==> src/rtl/hs_xfer_pkg.sv <==
// hs_xfer_pkg: shared state type for the 4-phase handshake source endpoint
package hs_xfer_pkg;
  typedef enum logic [1:0] {HS_IDLE, HS_REQ, HS_REL} hs_state_t;
endpackage

==> src/rtl/bit_sync.sv <==
// bit_sync: LEN-deep async-reset flop chain bringing a level signal into clko
module bit_sync #(
  parameter int LEN = 3
) (
  input  logic clko,
  input  logic rst,
  input  logic d_i,
  output logic q_o
);
  if (LEN < 2) begin : g_len_chk
    $error("bit_sync: LEN must be >= 2");
  end
  logic [LEN-1:0] sync_q;
  always_ff @(posedge clko or posedge rst)
    if (rst) sync_q <= '0;
    else sync_q <= {sync_q[LEN-2:0], d_i};
  assign q_o = sync_q[LEN-1];
endmodule

==> src/rtl/hs_xfer_tx.sv <==
// hs_xfer_tx: source side of a 4-phase req/ack CDC handshake with done pulse
// and sticky per-phase timeout flag.
module hs_xfer_tx
  import hs_xfer_pkg::*;
#(
  parameter int DW      = 8,
  parameter int LEN     = 3,
  parameter int TIMEOUT = 0
) (
  input  logic          clko,
  input  logic          rst,
  input  logic          valid_i,
  output logic          ready_o,
  input  logic [DW-1:0] data_i,
  output logic          req_o,
  output logic [DW-1:0] data_o,
  input  logic          ack_i,
  output logic          done_o,
  input  logic          err_clr_i,
  output logic          to_err_o
);
  localparam int TW = TIMEOUT > 0 ? $clog2(TIMEOUT + 1) : 1;
  localparam logic [TW-1:0] TMAX = TW'(TIMEOUT);
  hs_state_t state_q, state_d;
  logic req_q, req_d, done_q, done_d, err_q, err_d, ack_s, accept, to_set;
  logic [DW-1:0] data_q, data_d;
  logic [TW-1:0] timer_q, timer_d;
  bit_sync #(.LEN(LEN)) u_ack_sync (
    .clko (clko),
    .rst  (rst),
    .d_i  (ack_i),
    .q_o  (ack_s)
  );
  assign ready_o = (state_q == HS_IDLE) && !ack_s;
  assign accept  = valid_i && ready_o;
  always_comb begin
    state_d = state_q;
    done_d  = 1'b0;
    case (state_q)
      HS_IDLE: state_d = accept ? HS_REQ : HS_IDLE;
      HS_REQ:  state_d = ack_s ? HS_REL : HS_REQ;
      HS_REL: begin
        state_d = ack_s ? HS_REL : HS_IDLE;
        done_d  = !ack_s;
      end
      default: state_d = HS_IDLE;
    endcase
    req_d   = state_d == HS_REQ;
    data_d  = accept ? data_i : data_q;
    timer_d = (state_d != state_q || state_q == HS_IDLE) ? '0 :
              (timer_q == TMAX) ? timer_q : timer_q + TW'(1);
    // set only on the step into TMAX so a clear can stick while still waiting
    to_set  = (TIMEOUT > 0) && (timer_q != TMAX) && (timer_d == TMAX);
    err_d   = to_set || (err_q && !err_clr_i);
  end
  always_ff @(posedge clko or posedge rst)
    if (rst) begin
      state_q <= HS_IDLE;
      req_q   <= 1'b0;
      done_q  <= 1'b0;
      err_q   <= 1'b0;
      data_q  <= '0;
      timer_q <= '0;
    end else begin
      state_q <= state_d;
      req_q   <= req_d;
      done_q  <= done_d;
      err_q   <= err_d;
      data_q  <= data_d;
      timer_q <= timer_d;
    end
  assign req_o    = req_q;
  assign data_o   = data_q;
  assign done_o   = done_q;
  assign to_err_o = err_q;
endmodule

==> config.mk <==
export PLATFORM = ihp-sg13g2
export DESIGN_NAME = hs_xfer_tx
export DESIGN_NICKNAME = d
export VERILOG_FILES = /design/src/rtl/hs_xfer_pkg.sv /design/src/rtl/bit_sync.sv /design/src/rtl/hs_xfer_tx.sv
export SDC_FILE = /design/constraint.sdc
export NUM_CORES = 1
export LEC_CHECK = 0
export BUFFER_PORTS_ARGS = -buffer_cell sg13g2_buf_2
export CAP_MARGIN = 20
export CORE_AREA = 18 18 81 84
export CTS_BUF_LIST = sg13g2_buf_4 sg13g2_buf_8
export CTS_CLUSTER_DIAMETER = 60
export DETAILED_ROUTE_END_ITERATION = 16
export DIE_AREA = 0 0 99 102
export PLACE_DENSITY = 0.47
export SYNTH_ARGS = -nofsm -noshare
export SYNTH_HDL_FRONTEND = slang
export SYNTH_SLANG_ARGS = --single-unit
==> constraint.sdc <==
create_clock -name clko -period 0.8 [get_ports clko]
set_input_delay 0.04 -clock clko [delete_from_list [all_inputs] [get_ports clko]]
set_output_delay 0.04 -clock clko [all_outputs]
set_load 0.1 [all_outputs]
==> PnR_summary.wiki, run 1 <==
{| class="wikitable"
! Metric !! Value
|-
| Post-detailed-route wirelength per cell || 25.44 µm
|-
| Relative slew slack || 0.9117
|-
| Initial DRC Count || 28
|-
| Sum of routed wire length over all layers || 1832 µm
|-
| Tot GR Track Use || 0.02910
|-
| Highest-count cells in the layout ignoring fill and taps || buf_2, dfrbpq_1, mux2_1, buf_4, inv_1
|-
| Pwr dens || 1703 mW/mm²
|-
| VDD IR-drop max || 6.707 mV
|-
| CTS Buffer Depth || 2
|-
| HPWL Detailed || 1416 µm
|-
| Placer congestion estimate || 0.4939
|-
| CP Capture Type || flip-flop
|-
| Type of the worst setup path || flip-flop to flip-flop
|-
| Area delta synth->final || 41.26%
|-
| Worst Clk Skew || 0.003532 ns
|-
| Average cell area after synthesis || 29.58 µm²
|-
| First-pass GRT wire length || 2836 µm
|-
| Outcome || finished clean
|-
| Share of final-layout standard cells stronger than drive strength 1 || 0.4861
|-
| Initial antenna violation count || 0
|-
| Port bufs || 24
|-
| Starting utilization of the core area || 0.2434
|-
| Reg2Reg Depth || 4
|-
| Final nets || 84
|-
| Total die area || 0.01010 mm²
|-
| Fmax || 1344 MHz
|-
| Core region area || 0.004010 mm²
|-
| Count of nets left with antenna violations after detail routing || 0
|-
| Largest net degree at the start of global routing || 9
|-
| Max-Cap Viols || 0
|-
| Final total power || 2.349 mW
|-
| Leading cell type in the layout, fill and taps excluded || buf_2
|-
| Detailed-routing iteration count for the pre-antenna-repair pass || 3
|-
| Number of max-fanout violations in the final report || 0
|-
| Required time at the worst-slack endpoint || 0.86 ns
|-
| WP data arrival || 0.81 ns
|-
| Well-tap cell count || 0
|-
| Path class of the lowest-slack min-delay path || input port to flip-flop
|-
| Number of register bits inferred by synthesis || 15
|-
| Clock-pin transition on the worst setup and hold timing paths || 0.04 ns
|-
| Fin. max-slew vios || 0
|-
| Least-Margin Pin Slew || 0.2213 ns
|-
| Number of sinks driven by the clock tree || 15
|-
| Instance count of the mapped netlist || 33
|-
| Post-layout util || 0.3439
|-
| Antenna cell count || 0
|-
| Clock latency on the worst-skew pair || 0.18 ns
|-
| Setup repair after global routing missed its margin || no
|-
| Launch point of the worst path || req_o
|-
| Global-route congestion overflow total || 0
|-
| Drt drc || 0
|-
| Worst setup SP type || flip-flop
|-
| Depth of the CTS H-tree || 2
|-
| Beginning of the worst register-to-register path || req_o
|-
| Y dimension of the die || 102 µm
|-
| TritonCTS clock tree || done
|-
| Maximum fanout encountered on the critical timing path || 8
|-
| Period utilisation layout || 0.9301
|-
| Setup Viol. Count Final || 0
|-
| IO Count || 25
|-
| Register area share after synthesis || 0.7528
|-
| Detail-routed via count per cell || 4.833
|-
| Die Span X || 99 µm
|-
| Critical Path Sink || data_o[2]
|-
| Clock Tree Root || buf_4
|-
| Total CTS buffers || 5
|-
| Post-synth design cell area || 976.1 µm²
|-
| Core Rows || 17
|-
| Worst r2r dst || data_o[2]
|-
| Accumulated negative setup slack || 0 ns
|-
| Reg2reg setup slack || 0.06 ns
|-
| Number of distinct library cell variants in the gate-level netlist after synthesis || 10
|-
| Leakage power total || 169.6 nW
|-
| Hold Vio Cnt, Final || 0
|-
| Fin crit period || 0.7441 ns
|-
| Vias in the first global route || 423
|-
| Synth warn || 1
|-
| Total number of vias || 348
|-
| Synthesized net count || 46
|}
==> Yosys cell counts <==
cell type | n | area, µm²
nor3_2 | 1 | 16.33
and2_1 | 1 | 9.072
xor2_1 | 1 | 14.52
dfrbpq_1 | 15 | 734.8
nor3_1 | 2 | 18.14
nor2_1 | 1 | 7.258
nor2b_1 | 1 | 9.072
inv_1 | 2 | 10.89
nand2_2 | 1 | 10.89
mux2_1 | 8 | 145.2
==> stage by stage <==
step | area [µm²] | setup WS, ns | hold WS (ns) | instances
2_1_floorplan | 978.0 | -0.7017 | 0.07223 | 33
4_1_cts | 1374 | 0.01037 | 0.04033 | 72
6_report | 1379 | 0.05595 | 0.04941 | 72
3_5_place_dp | 1228 | 0.004284 | 0.1338 | 61
5_1_grt | 1379 | 0.001329 | 0.03557 | 72
3_3_place_gp | 1228 | 0.02842 | 0.1328 | 61
==> cell type report <==
| class | instances | area [µm²] |
|---|---|---|
| Clock inverter | 3 | 16.33 |
| Clock buffer | 5 | 72.58 |
| Multi-Input combinational cell | 16 | 230.4 |
| Fill cell | 272 | 2631 |
| Timing Repair Buffer | 31 | 312.1 |
| Inverter | 2 | 10.89 |
| Sequential cell | 15 | 736.6 |
==> sequential cells by signal (all words and copies together) (netlist names) <==
| register | cells |
|---|---|
| done_o | 1 |
| data_o | 8 |
| u_ack_sync.sync_q | 3 |
| state_q | 1 |
| to_err_o | 1 |
| req_o | 1 |
==> worst max-delay path, stage by stage, from the launching register on <==
cell and delay (ns):
dfrbpq_2 0.21, nor3_2 0.11, nand2_2 0.09, buf_8 0.10, mux2_1 0.13
==> kinds of logic (layout without fill, tap and decap cells) <==
| logic type | count (synthesis) | after routing | share of synthesized area |
|---|---|---|---|
| flip-flops | 15 | 15 | 0.7528 |
| multiplexers | 8 | 8 | 0.1487 |
| AND/OR/NAND/NOR | 7 | 7 | 0.07249 |
| buffers and inverters | 2 | 41 | 0.01115 |
| XOR/XNOR | 1 | 1 | 0.01487 |
==> what timing repair did <==
action	in CTS	in global routing
setup buffers	1	0
hold buffers	2	0
gates resized for setup	0	1
pin swaps	1	1
hold endpoints to repair	2	0
setup endpoints to repair	3	1
==> power by group <==
part	total, mW	switching [mW]	internal, mW
clock	0.419	0.179	0.240
combinational	0.699	0.525	0.174
sequential	1.23	0.0487	1.18
==> per-layer routing <==
| layer | global-route usage | routed length [µm] |
|---|---|---|
| Metal4 | 0 | 0 |
| Metal3 | 0.05351 | 895 |
| Metal2 | 0.06347 | 937 |
| Metal5 | 0 | 0 |
==> how the worst min path moves through the flow <==
| stage | cells past startpoint | from | end | slack (ns) |
|---|---|---|---|---|
| final | 2 | data_i[5] | data_o[5] | 0.05 |
| after global routing | 2 | data_i[5] | data_o[5] | 0.04 |
| after CTS | 2 | data_i[5] | data_o[5] | 0.04 |
| after detailed placement | 1 | ack_i | u_ack_sync.sync_q[0] | 0.13 |
| after global placement | 1 | ack_i | u_ack_sync.sync_q[0] | 0.13 |
| after floorplan | 0 | ack_i | u_ack_sync.sync_q[0] | 0.07 |
No activity file was read; power rests on OpenSTA's default activity.
==> run 2: changes to the inputs <==
--- a/config.mk
+++ b/config.mk
@@ -12,7 +12,8 @@
 export CTS_CLUSTER_DIAMETER = 60
 export DETAILED_ROUTE_END_ITERATION = 16
 export DIE_AREA = 0 0 99 102
-export PLACE_DENSITY = 0.47
+export PLACE_DENSITY = 0.45
+export RECOVER_POWER = 25
 export SYNTH_ARGS = -nofsm -noshare
 export SYNTH_HDL_FRONTEND = slang
 export SYNTH_SLANG_ARGS = --single-unit
==> constraint.sdc (replaced) <==
create_clock -name clko -period 0.96 [get_ports clko]
set_input_delay 0.048 -clock clko [delete_from_list [all_inputs] [get_ports clko]]
set_output_delay 0.048 -clock clko [all_outputs]
set_load 0.1 [all_outputs]
==> PnR_summary.wiki, run 2 (synthesis gave the netlist of run 1 again) <==
{| class="wikitable"
! Metric !! Value
|-
| Outcome || finished clean
|-
| Global-route congestion overflow total || 0 (unchanged)
|-
| CTS Buffer Depth || 2 (unchanged)
|-
| Total number of vias || 325 (-6.6%)
|-
| Max-Cap Viols || 0 (unchanged)
|-
| Setup Fix Bufs, Post-CTS || 0 (-1)
|-
| Type of the worst setup path || flip-flop to primary output
|-
| Share of total power in sequential cells || 0.535 (+0.011)
|-
| Drt drc || 0 (unchanged)
|-
| Core Rows || 17 (unchanged)
|-
| Internal power of the cells || 1.312 mW (-18%)
|-
| Worst setup SP type || flip-flop
|-
| Die Span X || 99 µm (unchanged)
|-
| Number of sinks driven by the clock tree || 15 (unchanged)
|-
| Post-detailed-route wirelength per cell || 25.38 µm (-0.26%)
|-
| Y dimension of the die || 102 µm (unchanged)
|-
| Number of resized instances in the post-cts repair step || 0 (unchanged)
|-
| Starting utilization of the core area || 0.2434 (unchanged)
|-
| Depth of the CTS H-tree || 2 (unchanged)
|-
| Layout filler cell count || 264 (-2.9%)
|-
| Final total power || 1.913 mW (-19%)
|-
| Path class of the lowest-slack min-delay path || input port to flip-flop
|-
| Least-Margin Pin Slew || 0.2227 ns (+0.001415 ns)
|-
| Area delta synth->final || 34.76%
|-
| CP Capture Type || primary output
|-
| Final nets || 80 (-4.8%)
|-
| Setup repair after global routing missed its margin || no
|-
| Port bufs || 24 (unchanged)
|-
| Worst Clk Skew || 0.001642 ns (-0.001890 ns)
|-
| Clock latency on the worst-skew pair || 0.18 ns (about the same)
|-
| VDD IR-drop max || 6.151 mV (-8.3%)
|-
| Post-route insts no fill || 66 (-8.3%)
|-
| Detail-routed via count per cell || 4.924 (+1.9%)
|-
| Number of max-fanout violations in the final report || 0 (unchanged)
|-
| Initial antenna violation count || 0 (unchanged)
|-
| Relative slew slack || 0.9112 (about the same)
|-
| Period utilisation layout || 0.8456
|-
| HPWL Detailed || 1326 µm (-6.4%)
|-
| Share of final-layout standard cells stronger than drive strength 1 || 0.5000 (+0.01389)
|-
| Sum of routed wire length over all layers || 1675 µm (-8.6%)
|-
| Total instance count after detailed placement || 58 (-4.9%)
|-
| Worst hold margin || 0.05841 ns (+0.008993 ns)
|-
| First-pass GRT wire length || 2484 µm (-12%)
|-
| Clock Tree Root || buf_4
|-
| Count of nets left with antenna violations after detail routing || 0 (unchanged)
|-
| Clock-pin transition on the worst setup and hold timing paths || 0.03 ns (about the same)
|-
| Hold Vio Cnt, Final || 0 (unchanged)
|-
| Largest net degree at the start of global routing || 9 (unchanged)
|-
| Initial DRC Count || 4 (-86%)
|-
| Antenna cell count || 0 (unchanged)
|-
| Switching power || 0.6013 mW (-20%)
|-
| Total CTS buffers || 5 (unchanged)
|-
| Clock group share of total power || 0.171 (-0.007)
|-
| Well-tap cell count || 0 (unchanged)
|-
| WP data arrival || 0.76 ns (-0.05 ns)
|-
| Detailed-routing iteration count for the pre-antenna-repair pass || 4 (+1)
|-
| Max reg flops || 8 (unchanged)
|-
| IO Count || 25 (unchanged)
|-
| Area of combinational cells with multiple inputs || 230.4 µm² (unchanged)
|-
| Fmax || 1232 MHz
|-
| Setup Viol. Count Final || 0 (unchanged)
|-
| CTS hold repair buffers || 2 (unchanged)
|-
| Tot GR Track Use || 0.02680 (-0.002295)
|-
| Placer congestion estimate || 0.5041 (+2.1%)
|-
| TritonCTS clock tree || done
|-
| FF+latch area || 736.6 µm² (unchanged)
|-
| Maximum fanout encountered on the critical timing path || 4 (-4)
|-
| Total die area || 0.01010 mm² (unchanged)
|-
| Leakage power total || 175.4 nW (+3.4%)
|-
| Pwr dens || 1455 mW/mm² (-15%)
|-
| Required time at the worst-slack endpoint || 0.91 ns (+0.05 ns)
|-
| Fin crit period || 0.8117 ns
|-
| Highest-count cells in the layout ignoring fill and taps || buf_2, dfrbpq_1, mux2_1, buf_4, inv_1
|-
| Core region area || 0.004010 mm² (unchanged)
|-
| Share of total power consumed by net switching || 0.3142 (-0.006093)
|-
| Combinational share of power || 0.294 (-0.004)
|-
| Fin. max-slew vios || 0 (unchanged)
|-
| Vias in the first global route || 385 (-9.0%)
|-
| Leading cell type in the layout, fill and taps excluded || buf_2
|}
## run 2: cell count changes in the layout (fill, tap and decap cells not counted), sizes merged
cell,delta
inv,-2
buf,-4
## run 2: area by class of cell
cell class              instances  share of cell area
clock buffers                   5             0.05517
clock inverters                 1            0.004138
inverters                       2            0.008276
multi-input cells              16              0.1752
flip-flops and latches         15              0.5600
repair buffers                 27              0.1972
## run 2: critical path, stage by stage (launching register included)
cell	delay, ns
dfrbpq_1	0.21
nor3_2	0.13
buf_2	0.25
## run 2: worst paths after layout
kind | depth (start not counted) | to | startpoint | slack, ns
max in group asynchronous | 3 | data_o[5] | rst | 0.53
hold reg to reg | 0 | u_ack_sync.sync_q[2] | u_ack_sync.sync_q[1] | 0.19
min in group asynchronous | 2 | to_err_o | rst | 0.23
setup reg to reg | 3 | data_o[3] | state_q[1] | 0.15
setup / recovery | 2 | ready_o | state_q[1] | 0.15
hold / removal | 2 | data_o[6] | data_i[6] | 0.06
## run 2: metrics by stage
step / TNS (ns) / util / setup slack [ns] / area, µm²
2_1_floorplan: -4.334 / - / -0.5417 / 978.0
3_3_place_gp: 0 / 0.3005 / 0.1705 / 1205
3_5_place_dp: 0 / 0.3005 / 0.1485 / 1205
4_1_cts: 0 / 0.3281 / 0.1351 / 1315
5_1_grt: 0 / 0.3281 / 0.09104 / 1315
6_report: 0 / 0.3281 / 0.1483 / 1315
## run 2: per-layer routing
layer   wire length, µm  share of wire  GRT usage  vias up
Metal1                -              -          -      191
Metal2              924           0.55    0.06441      129
Metal3              734           0.44    0.04459        5
Metal4               17          0.010          0        0
Metal5                0              0          0        -
## run 2: power groups by stage
stage	clock [mW]	sequential [mW]	combinational, mW
2_1_floorplan	0	1.38	0.0983
3_3_place_gp	0	1.03	0.564
3_5_place_dp	0	1.03	0.565
4_1_cts	0.337	1.03	0.569
5_1_grt	0.371	1.03	0.583
6_report	0.328	1.02	0.563
